==> src/rtl/loader_pkg.sv <==
// rtl/loader_pkg.sv - shared types and helpers for the instruction loader
package loader_pkg;

    typedef enum logic [2:0] {
        IDLE,
        LEN0,
        LEN1,
        DATA,
        CHECK,
        DONE,
        ERROR
    } loader_state_t;

    localparam int HDR_BYTES = 2;

    function automatic int bytes_per_word(input int data_width);
        return data_width / 8;
    endfunction

endpackage

==> src/rtl/byte_packer.sv <==
// rtl/byte_packer.sv - assembles little-endian words from a byte stream
module byte_packer
    import loader_pkg::*;
#(
    parameter int DATA_WIDTH = 32
) (
    input  logic                  clk,
    input  logic                  reset,
    input  logic                  clr,
    input  logic                  in_valid,
    input  logic [7:0]            in_byte,
    output logic                  word_done,
    output logic [DATA_WIDTH-1:0] word
);

    localparam int BPW = bytes_per_word(DATA_WIDTH);
    localparam int CW  = (BPW > 1) ? $clog2(BPW) : 1;

    generate
        if (BPW == 1) begin : g_single
            assign word_done = in_valid;
            assign word      = in_byte;
        end else begin : g_multi
            logic [CW-1:0]           cnt;
            logic [DATA_WIDTH-9:0]   lower;

            // The final byte bypasses storage so the word is available on the accepting cycle.
            assign word_done = in_valid && (cnt == CW'(BPW - 1));
            assign word      = {in_byte, lower};

            always_ff @(posedge clk or posedge reset) begin
                if (reset) begin
                    cnt   <= '0;
                    lower <= '0;
                end else if (clr) begin
                    cnt   <= '0;
                    lower <= '0;
                end else if (in_valid) begin
                    for (int i = 0; i < BPW - 1; i++) begin
                        if (cnt == CW'(i)) begin
                            lower[i*8 +: 8] <= in_byte;
                        end
                    end
                    cnt <= word_done ? '0 : cnt + CW'(1);
                end
            end
        end
    endgenerate

endmodule

==> src/rtl/instr_loader.sv <==
// rtl/instr_loader.sv - boot loader writing a checksummed byte-serial image into instruction memory
module instr_loader
    import loader_pkg::*;
#(
    parameter int DATA_WIDTH = 32,
    parameter int ADDR_WIDTH = 6
) (
    input  logic                  clk,
    input  logic                  reset,
    input  logic                  start,
    input  logic [7:0]            rx_data,
    input  logic                  rx_valid,
    output logic                  rx_ready,
    output logic                  mem_we,
    output logic [ADDR_WIDTH-1:0] mem_addr,
    output logic [DATA_WIDTH-1:0] mem_wdata,
    output logic                  cpu_hold,
    output logic                  done,
    output logic                  error,
    output logic [ADDR_WIDTH:0]   words_loaded
);

    localparam int          WLW      = ADDR_WIDTH + 1;
    localparam logic [16:0] CAPACITY = 17'(1 << ADDR_WIDTH);

    loader_state_t         state, state_next;
    logic [7:0]            len_lo;
    logic [15:0]           n_words;
    logic [7:0]            checksum;
    logic                  start_go;
    logic                  accept;
    logic                  pk_valid;
    logic                  word_done;
    logic [DATA_WIDTH-1:0] word;
    logic [15:0]           len_in;
    logic                  last_word;

    assign accept    = rx_valid & rx_ready;
    assign pk_valid  = accept && (state == DATA);
    assign len_in    = {rx_data, len_lo};
    assign last_word = (16'(words_loaded) + 16'd1) == n_words;

    byte_packer #(.DATA_WIDTH(DATA_WIDTH)) u_packer (
        .clk       (clk),
        .reset     (reset),
        .clr       (start_go),
        .in_valid  (pk_valid),
        .in_byte   (rx_data),
        .word_done (word_done),
        .word      (word)
    );

    always_ff @(posedge clk or posedge reset) begin
        if (reset) begin
            state <= IDLE;
        end else begin
            state <= state_next;
        end
    end

    always_comb begin
        state_next = state;
        rx_ready   = 1'b0;
        start_go   = 1'b0;
        case (state)
            IDLE, DONE, ERROR: begin
                if (start) begin
                    start_go   = 1'b1;
                    state_next = LEN0;
                end
            end
            LEN0: begin
                rx_ready = 1'b1;
                if (rx_valid) state_next = LEN1;
            end
            LEN1: begin
                rx_ready = 1'b1;
                if (rx_valid) begin
                    if ({1'b0, len_in} > CAPACITY) state_next = ERROR;
                    else if (len_in == 16'd0)      state_next = CHECK;
                    else                           state_next = DATA;
                end
            end
            DATA: begin
                rx_ready = 1'b1;
                if (rx_valid && word_done && last_word) state_next = CHECK;
            end
            CHECK: begin
                rx_ready = 1'b1;
                if (rx_valid) state_next = (rx_data == checksum) ? DONE : ERROR;
            end
            default: state_next = IDLE;
        endcase
    end

    // Status flags are registered copies of the upcoming state, so they land one cycle after the deciding byte.
    always_ff @(posedge clk or posedge reset) begin
        if (reset) begin
            mem_we       <= 1'b0;
            mem_addr     <= '0;
            mem_wdata    <= '0;
            cpu_hold     <= 1'b1;
            done         <= 1'b0;
            error        <= 1'b0;
            words_loaded <= '0;
            checksum     <= '0;
            len_lo       <= '0;
            n_words      <= '0;
        end else begin
            mem_we   <= 1'b0;
            done     <= (state_next == DONE);
            error    <= (state_next == ERROR);
            cpu_hold <= (state_next != DONE);
            if (start_go) begin
                checksum     <= '0;
                words_loaded <= '0;
            end
            if (state == LEN0 && accept) len_lo  <= rx_data;
            if (state == LEN1 && accept) n_words <= len_in;
            if (pk_valid) begin
                checksum <= checksum ^ rx_data;
                if (word_done) begin
                    mem_we       <= 1'b1;
                    mem_addr     <= words_loaded[ADDR_WIDTH-1:0];
                    mem_wdata    <= word;
                    words_loaded <= words_loaded + WLW'(1);
                end
            end
        end
    end

endmodule

==> config.mk <==
export PLATFORM = asap7
export DESIGN_NAME = instr_loader
export DESIGN_NICKNAME = d
export VERILOG_FILES = /design/src/rtl/loader_pkg.sv /design/src/rtl/byte_packer.sv /design/src/rtl/instr_loader.sv
export SDC_FILE = /design/constraint.sdc
export NUM_CORES = 1
export LEC_CHECK = 0
export ABC_AREA = 1
export BUFFER_PORTS_ARGS = -buffer_cell BUFx2_ASAP7_75t_R
export CORE_AREA = 1 1 20.3 16.7
export CORNER = TC
export DETAILED_ROUTE_END_ITERATION = 6
export DIE_AREA = 0 0 21.3 17.7
export HOLD_SLACK_MARGIN = 12.0
export MAX_ROUTING_LAYER = M5
export SLEW_MARGIN = 0
export SYNTH_ARGS = -nofsm -noshare
export SYNTH_HDL_FRONTEND = slang
export SYNTH_HIERARCHICAL = 1
export SYNTH_MINIMUM_KEEP_SIZE = 0
export SYNTH_SLANG_ARGS = --single-unit
==> constraint.sdc <==
# times in ps, capacitances in fF
create_clock -name clk -period 1115 [get_ports clk]
set_input_delay 223 -clock clk [delete_from_list [all_inputs] [get_ports clk]]
set_output_delay 223 -clock clk [all_outputs]
set_load 0.5 [all_outputs]
==> qor.yml, run 1 <==
synthesis:
  async_reset_ff_share_pct: 100
  synth_warnings: 33
  netlist_area_um2: 88.0
  ys_ff_latch: 110
  syn_area_per_cell_um2: 0.138
  synthTopCellsByArea: "DFFASRHQNx1 (47%), NOR2x1 (8.9%), INVx1 (7.0%), OAI21x1 (6.6%), AO21x1 (5.9%)"
  syn_inst: 640
  yosys.area.top_type: "DFFASRHQNx1"
  ys_top_cells_by_count: "INVx1 (140), DFFASRHQNx1 (110), NOR2x1 (90), AO21x1 (59), OAI21x1 (50)"
  synth.most_common_cell: "INVx1"
  synth_top_area_share_pct: 47.4
  yosysSeqAreaShare_pct: 47.4
  synth_flop_cell: "DFFASRHQNx1"
  ys_types: 28
cts:
  numCtsBuffers: 9
  cts_resized: 0
  clockRootBuffer: "BUFx4"
  cts_tree: "built"
  clk_pin_slew_ps: 33
  hold_buffers: 0
  clk_latency_ps: 70
  post-cts-setup-buffers: 0
  ctsLongestPathBuffers: 2
  h-tree-depth: 3
  numClockSinks: 110
power:
  pwr_density_cell_nw_per_um2: 4160
  p_leak_nw: 67.1
  peakVddDrop_v: 0.00110
  total_power_uw: 416
timing:
  fin_setup_tns_ps: 0
  finalSetupViolations: 0
  min_period_over_period_pct: 54.1
  maxClockFrequency_ghz: 1.66
  maxSlewHeadroom_pct: 5.77
  post-route-min-period_ps: 603
  grt_setup_unrepaired: "false"
  finalMaxSlewViolations: 0
  hold_violations: 0
  skew_ps: 5.68
  worstMarginPinSlew_ps: 302
placement:
  portBuffers: 61
  place_hpwl_um: 1240
  place.gp.congestion: 0.616
worst_setup_path:
  r2r_cells: 10
  critPathMaxStageDelay_ps: 77
  worstSetupEndpointType: "register"
  cpMaxStageDelayCell: "BUFx3"
  arrival_ps: 665
  path_cells: "BUFx2 -> AND3x1 -> NAND2x1 -> NOR2x1 -> NAND2x1 -> INVx1 -> AND3x1 -> BUFx3 -> NOR2x1 -> AO21x1"
  worst-path-max-fanout: 79
  required_ps: 1178
  path_class: "input port to register"
  start_kind: "input port"
cells_and_area:
  multi_input_area_um2: 37.1
  nets: 801
  area_delta_synth_final_pct: 13.6
  layout-drive-gt1-share_pct: 16.2
  regArea_um2: 41.7
  n_antenna_cell: 0
  final.fill_count: 1444
route:
  routedWlPerCell_um: 1.84
  drt_first_pass_iters: 4
  ant_nets: 0
  drt_iter0_markers: 110
  drc_errors: 0
  viasPerCell: 6.00
  vias: 5451
  drt-total-wl_um: 1670
global_routing:
  grt_max_degree: 80
  grt_usage_pct: 7.28
  grt_overflow: 0
  grt_pass1_vias: 5002
  grt_pass1_wl_um: 2690
hold_path:
  min_path_cells: 1
  hold_class: "register to register"
floorplan:
  initial_core_util_pct: 29.7
  die_w_um: 21.3
  ioPinCount: 62
  die-area_um2: 377
  core.rowCount: 57
  die_h_um: 17.7
  core-area_um2: 296
flow_run:
  drv_cap: 0
outcome:
  status: "completed"
[worst paths after layout]
path	from	end	slack (ps)
min reg2reg	u_packer/g_multi.lower[23]	u_packer/g_multi.lower[23]	55
max in group asynchronous	reset	cpu_hold	737
max reg2reg	state[0]	mem_wdata[28]	568
min in group asynchronous	reset	u_packer/g_multi.lower[10]	206
min	u_packer/g_multi.lower[23]	u_packer/g_multi.lower[23]	55
max	rx_valid	mem_wdata[28]	512
[layout make-up]
type / count / share of cell area, %
repair buffers: 63 / 4.62
multi-input cells: 353 / 37.1
tie cells: 110 / 4.81
flip-flops and latches: 110 / 41.7
well taps: 114 / 3.33
clock inverters: 4 / 0.642
inverters: 142 / 6.26
clock buffers: 12 / 1.50
[layout by cell type, fill, tap and decap left out, drive strengths merged]
master	instances
NAND2	40
BUF	75
NOR3	6
AO32	14
AOI21	10
NOR2	97
NAND3	19
CKINVDC	1
AOI22	1
TIEHI	110
OR2	2
XNOR2	2
OA21	9
AND2	12
OAI21	50
AO21	59
AND3	13
AND4	3
DFFASRHQN	110
INV	145
XOR2	16
[state kept, by name (all words and copies together) (netlist names), 2 cells and up]
register	count
n_words	16
checksum	8
words_loaded	7
u_packer/g_multi.cnt	2
len_lo	8
state	3
u_packer/g_multi.lower	24
mem_wdata	32
mem_addr	6
[per-stage QoR]
step	area [um2]	instances	utilization, %	setup WS (ps)	hold WS [ps]
floorplan	92.7	748	-	558	54.9
global placement	97.8	892	33.1	425	57.0
detailed placement	97.8	892	33.1	419	57.3
CTS	100	908	33.8	494	55.8
global route	100	908	33.8	486	56.7
finish	100	908	33.8	512	55.3
[routing by layer]
layer / vias up / global-route usage, % / wire [um]
M7: - / - / 0
M6: 0 / - / 0
M5: 0 / 1.50 / 42
M2: 3044 / 14.4 / 771
M3: 223 / 9.69 / 716
M1: 2142 / - / -
M4: 42 / 2.05 / 140
[power by group]
part           total [mW]  internal (mW)  switching [mW]
logic               0.176         0.0695           0.106
registers           0.172          0.144          0.0273
clock network      0.0684         0.0276          0.0407
total               0.416          0.241           0.174
[critical path, delay by kind of cell]
kind                   cells  cell delay [ps]
AND/OR/NAND/NOR            6              209
buffers and inverters      3              134
AO/OA/AOI/OAI              1               30
[cell families (layout without fill, tap and decap cells)]
| group | Yosys count | count (layout) | share of synthesized area, % |
|---|---|---|---|
| other | 2 | 110 | 0.0994 |
| buffers and inverters | 175 | 221 | 10.3 |
| AO/OA/AOI/OAI | 143 | 143 | 16.9 |
| flip-flops | 110 | 110 | 47.4 |
| AND/OR/NAND/NOR | 192 | 192 | 22.0 |
| XOR/XNOR | 18 | 18 | 3.35 |
Power figures use the tool's default switching activity.
==> inputs of run 2 (changes only) <==
- clock period: 1115 -> 575 ps (I/O delays scaled with it)
==> qor.yml, run 2 (synthesized netlist as in run 1, its figures left out) <==
cells_and_area:
  nets: 804
  regArea_um2: 41.7
  largest_reg_flops: 32
  layout-drive-gt1-share_pct: 16.6
  regMostFlops: "mem_wdata"
  layoutNonFillerInstCount: 911
  area_delta_synth_final_pct: 13.9
  largestRegisters: "mem_wdata: 32 flops, u_packer/g_multi.lower: 24 flops, n_words: 16 flops"
  final_cell_mix: "INVx1 (139), DFFASRHQNx1 (110), TIEHIx1 (110), NOR2x1 (90), BUFx2 (62)"
  layout_commonest_cell: "INVx1"
  multi_input_area_um2: 37.1
  final.fill_count: 1467
  n_antenna_cell: 0
global_routing:
  grt_usage_pct: 7.29
  grt_overflow: 0
  grt_pass1_wl_um: 2690
  grt_max_degree: 46
  grt_pass1_vias: 5046
cts:
  ctsLongestPathBuffers: 2
  h-tree-depth: 3
  cts_tree: "built"
  clockRootBuffer: "BUFx4"
  post-cts-setup-buffers: 0
  clk_latency_ps: 70
  numCtsBuffers: 9
  numClockSinks: 110
  clk_pin_slew_ps: 34
  cts_resized: 0
  hold_buffers: 0
route:
  ant_nets: 0
  drt_iter0_markers: 102
  drt-total-wl_um: 1710
  viasPerCell: 6.12
  routedWlPerCell_um: 1.87
  vias: 5578
  drc_errors: 0
  drt_first_pass_iters: 3
timing:
  maxClockFrequency_ghz: 2.36
  post-route-min-period_ps: 424
  grt_setup_unrepaired: "false"
  fin_setup_tns_ps: 0
  finalSetupViolations: 0
  hold_violations: 0
  skew_ps: 6.80
  min_period_over_period_pct: 73.8
  finalMaxSlewViolations: 0
  maxSlewHeadroom_pct: 30.5
  worstMarginPinSlew_ps: 222
worst_setup_path:
  worst-path-max-fanout: 33
  worstSetupEndpointType: "register"
  start_kind: "register"
  arrival_ps: 488
  required_ps: 639
  path_class: "register to register"
floorplan:
  die-area_um2: 377
  core.rowCount: 57
  die_w_um: 21.3
  ioPinCount: 62
  initial_core_util_pct: 29.7
  die_h_um: 17.7
  core-area_um2: 296
hold_path:
  hold_class: "register to register"
power:
  p_leak_nw: 67.3
  pwr_density_cell_nw_per_um2: 7960
  peakVddDrop_v: 0.00205
placement:
  place_hpwl_um: 1270
  post-place-cells: 895
  place.gp.congestion: 0.592
  portBuffers: 61
outcome:
  status: "completed"
flow_run:
  drv_cap: 0
## run 2: report_power, final
| part | leakage [nW] | switching (mW) | internal (mW) | total [mW] |
|---|---|---|---|---|
| Clock | 1.98 | 0.0833 | 0.0378 | 0.121 |
| Sequential | 19.4 | 0.0543 | 0.280 | 0.334 |
| Combinational | 45.9 | 0.207 | 0.136 | 0.343 |
## run 2: layout make-up
| class | instances | share of cell area, % |
|---|---|---|
| multi-input cells | 353 | 37.0 |
| well taps | 114 | 3.32 |
| flip-flops and latches | 110 | 41.6 |
| tie cells | 110 | 4.80 |
| repair buffers | 66 | 4.93 |
| inverters | 142 | 6.24 |
| clock inverters | 6 | 1.09 |
| clock buffers | 10 | 0.989 |
## run 2: per-layer routing
metal	up-vias	wire length, um	track usage [%]
M7	-	0	-
M6	0	0	-
M5	0	37	1.34
M4	39	114	1.39
M3	245	756	10.1
M2	3144	798	14.7
M1	2150	-	-
## run 2: worst max-delay path, cell delays in order (launching register included)
cell,delay (ps)
DFFASRHQNx1,94
NOR2x1,41
AND3x1,39
NAND2x1,16
NOR2x1,30
NAND2x1,21
INVx1,21
AND3x1,38
BUFx3,57
NOR2x1,24
AO21x1,25
## run 2: worst paths after layout
check	startpoint	end	slack, ps	depth (start not counted)
setup / recovery	state[0]	mem_wdata[19]	151	10
hold / removal	u_packer/g_multi.lower[23]	u_packer/g_multi.lower[23]	55	1
hold reg to reg	u_packer/g_multi.lower[23]	u_packer/g_multi.lower[23]	55	1
setup reg to reg	state[0]	mem_wdata[19]	151	10
min in group asynchronous	reset	n_words[14]	85	2
max in group asynchronous	reset	mem_wdata[31]	352	3
## run 2: per-stage QoR
stage	power [mW]	setup WS [ps]	util, %	cell area (um2)	hold WS [ps]
2_1_floorplan	0.651	126	-	92.7	54.9
3_3_place_gp	0.683	134	33.2	98.2	57.1
3_5_place_dp	0.686	131	33.2	98.2	57.4
4_1_cts	0.805	152	33.9	100	55.8
5_1_grt	0.833	130	33.9	100	57.4
6_report	0.798	151	33.9	100	55.0
==> inputs of run 3 (changes only) <==
- ABC_AREA: 1 -> 0
- CORE_AREA: 1 1 20.3 16.7 -> 1 1 19.9 16.3
- DIE_AREA: 0 0 21.3 17.7 -> 0 0 20.9 17.3
- clock period: 575 -> 380 ps (I/O delays scaled with it)
==> qor.yml, run 3 <==
outcome:
  status: "completed"
synthesis:
  yosys.area.top_type: "DFFASRHQNx1"
  yosys.area_share.adder_pct: 0.156
  syn_inst: 590
  ys_top_cells_by_count: "DFFASRHQNx1 (110), INVx1 (93), OA21x2 (64), AO21x1 (49), NAND2x1 (44)"
  ys_ff_latch: 110
  async_reset_ff_share_pct: 100
  synth_flop_cell: "DFFASRHQNx1"
  synthTopCellsByArea: "DFFASRHQNx1 (50%), OA21x2 (7.8%), AO21x1 (5.1%), INVx1 (4.8%), NAND2x1 (4.6%)"
  synth_warnings: 33
  synth_comb_area_leader: "simple AND/OR/NAND/NOR gates"
  netlist_area_um2: 84.1
  synth-xor-area-share_pct: 3.66
  syn_area_per_cell_um2: 0.143
  synth_compound_area_share_pct: 18.3
  synth-simple-area-share_pct: 18.4
  synth.most_common_cell: "DFFASRHQNx1"
  yosysSeqAreaShare_pct: 49.6
  ys_types: 34
  synth_top_area_share_pct: 49.6
cells_and_area:
  largest_reg_flops: 32
  regArea_um2: 41.7
  finalInstanceArea_um2: 97.2
  layout-drive-gt1-share_pct: 30.2
  multi_input_area_um2: 34.1
  final_core_util_pct: 34.1
  final.fill_count: 1397
  n_antenna_cell: 0
  final_cell_mix: "DFFASRHQNx1 (110), TIEHIx1 (110), INVx1 (91), OA21x2 (64), BUFx2 (61)"
  layoutNonFillerInstCount: 867
  nets: 763
  regMostFlops: "mem_wdata"
  largestRegisters: "mem_wdata: 32 flops, u_packer/g_multi.lower: 24 flops, n_words: 16 flops"
  area_delta_synth_final_pct: 15.5
timing:
  skew_ps: 6.36
  min_period_over_period_pct: 97.6
  finalMaxSlewViolations: 0
  layout_setup_ws_ps: 9.14
  worstMarginPinSlew_ps: 237
  maxSlewHeadroom_pct: 26.0
  post-route-min-period_ps: 371
  maxClockFrequency_ghz: 2.70
  grt_setup_unrepaired: "false"
  finalSetupViolations: 0
  hold_violations: 0
  whs_ps: 19.0
floorplan:
  die_w_um: 20.9
  die_h_um: 17.3
  ioPinCount: 62
  initial_core_util_pct: 29.5
  core.rowCount: 56
  core-area_um2: 285
  die-area_um2: 362
placement:
  place.gp.congestion: 0.592
  portBuffers: 61
  place_ws_ps: -11.1
  dpl-instance-area_um2: 95.4
  post-place-cells: 852
  place_hpwl_um: 1270
cts:
  hold_buffers: 0
  post-cts-setup-buffers: 0
  cts_tree: "built"
  numCtsBuffers: 9
  clk_pin_slew_ps: 34
  cts_resized: 0
  clk_latency_ps: 70
  h-tree-depth: 3
  ctsLongestPathBuffers: 2
  clockRootBuffer: "BUFx4"
  numClockSinks: 110
power:
  pwr-share-seq_pct: 41.7
  pwr_density_cell_nw_per_um2: 10900
  power_frac_clock_pct: 17.0
  internal_power_uw: 640
  switching_power_uw: 419
  p_sw_share_pct: 39.5
  p_comb_share_pct: 41.3
  p_leak_nw: 73.2
  peakVddDrop_v: 0.00243
worst_setup_path:
  worst-path-max-fanout: 36
  path_class: "register to register"
  start_kind: "register"
  required_ps: 434
  worstSetupEndpointType: "register"
  arrival_ps: 425
  reg2reg_slack_ps: 9
global_routing:
  grt_max_degree: 51
  grt_usage_pct: 7.73
  grt_overflow: 0
  grt_pass1_wl_um: 2720
  grt_pass1_vias: 5052
route:
  drt_first_pass_iters: 4
  drt_iter0_markers: 176
  drt-total-wl_um: 1750
  routedWlPerCell_um: 2.02
  vias: 5643
  drc_errors: 0
  viasPerCell: 6.51
  ant_nets: 0
hold_path:
  hold_class: "input port to async pin"
flow_run:
  drv_cap: 0
run 3: worst max-delay path, stage by stage (launching register included):
cell	delay [ps]
DFFASRHQNx1	75
NAND2x2	13
OR3x1	36
INVx2	12
AND3x1	28
BUFx3	43
NAND2x1	28
INVx2	29
BUFx6f	28
AND3x1	25
AO21x1	16
run 3: cell type report:
type,count,area share [%]
clock buffers,9,0.945
clock inverters,6,0.900
inverters,95,4.35
multi-input cells,335,35.1
flip-flops and latches,110,42.9
well taps,112,3.36
tie cells,110,4.95
repair buffers,90,7.43
run 3: per-layer routing:
layer  global-route usage (%)  routed length [um]  vias up
M3                       10.1                 762      296
M6                          -                   0        0
M4                       2.17                 164       38
M5                       1.22                  33        0
M7                          -                   0        -
M2                       15.8                 791     3179
M1                          -                   -     2130
run 3: power by group through the flow:
stage	logic (mW)	registers, mW	clock network, mW
2_1_floorplan	0.401	0.436	0
4_1_cts	0.439	0.442	0.184
6_report	0.437	0.441	0.180
5_1_grt	0.461	0.447	0.192
3_3_place_gp	0.436	0.450	0
3_5_place_dp	0.438	0.450	0
run 3: final timing paths:
check                            startpoint         endpoint  depth (start not counted)
worst min-delay path                  reset    mem_wdata[11]                          2
max in group asynchronous             reset  words_loaded[6]                          3
worst max register to register     state[2]  words_loaded[1]                         10
worst min register to register  mem_addr[0]      mem_addr[0]                          1
min in group clk                 rx_data[1]      checksum[1]                          3
worst max-delay path               state[2]  words_loaded[1]                         10
run 3: cells by family (layout without fill, tap and decap cells):
kind of cell / after synthesis / in the layout
and+or+nand+nor: 165 / 165
AOI/OAI and AO/OA: 150 / 150
buffers and inverters: 143 / 200
DFF: 110 / 110
xor gates and xnor gates: 19 / 19
other: 2 / 110
adders and majority gates: 1 / 1
run 3: per-stage QoR:
| step | TNS [ps] | power, mW |
|---|---|---|
| 3_3_place_gp | -37.9 | 0.886 |
| 5_1_grt | 0 | 1.10 |
| 3_5_place_dp | -90.7 | 0.888 |
| 2_1_floorplan | -415 | 0.837 |
| 6_report | 0 | 1.06 |
| 4_1_cts | 0 | 1.06 |
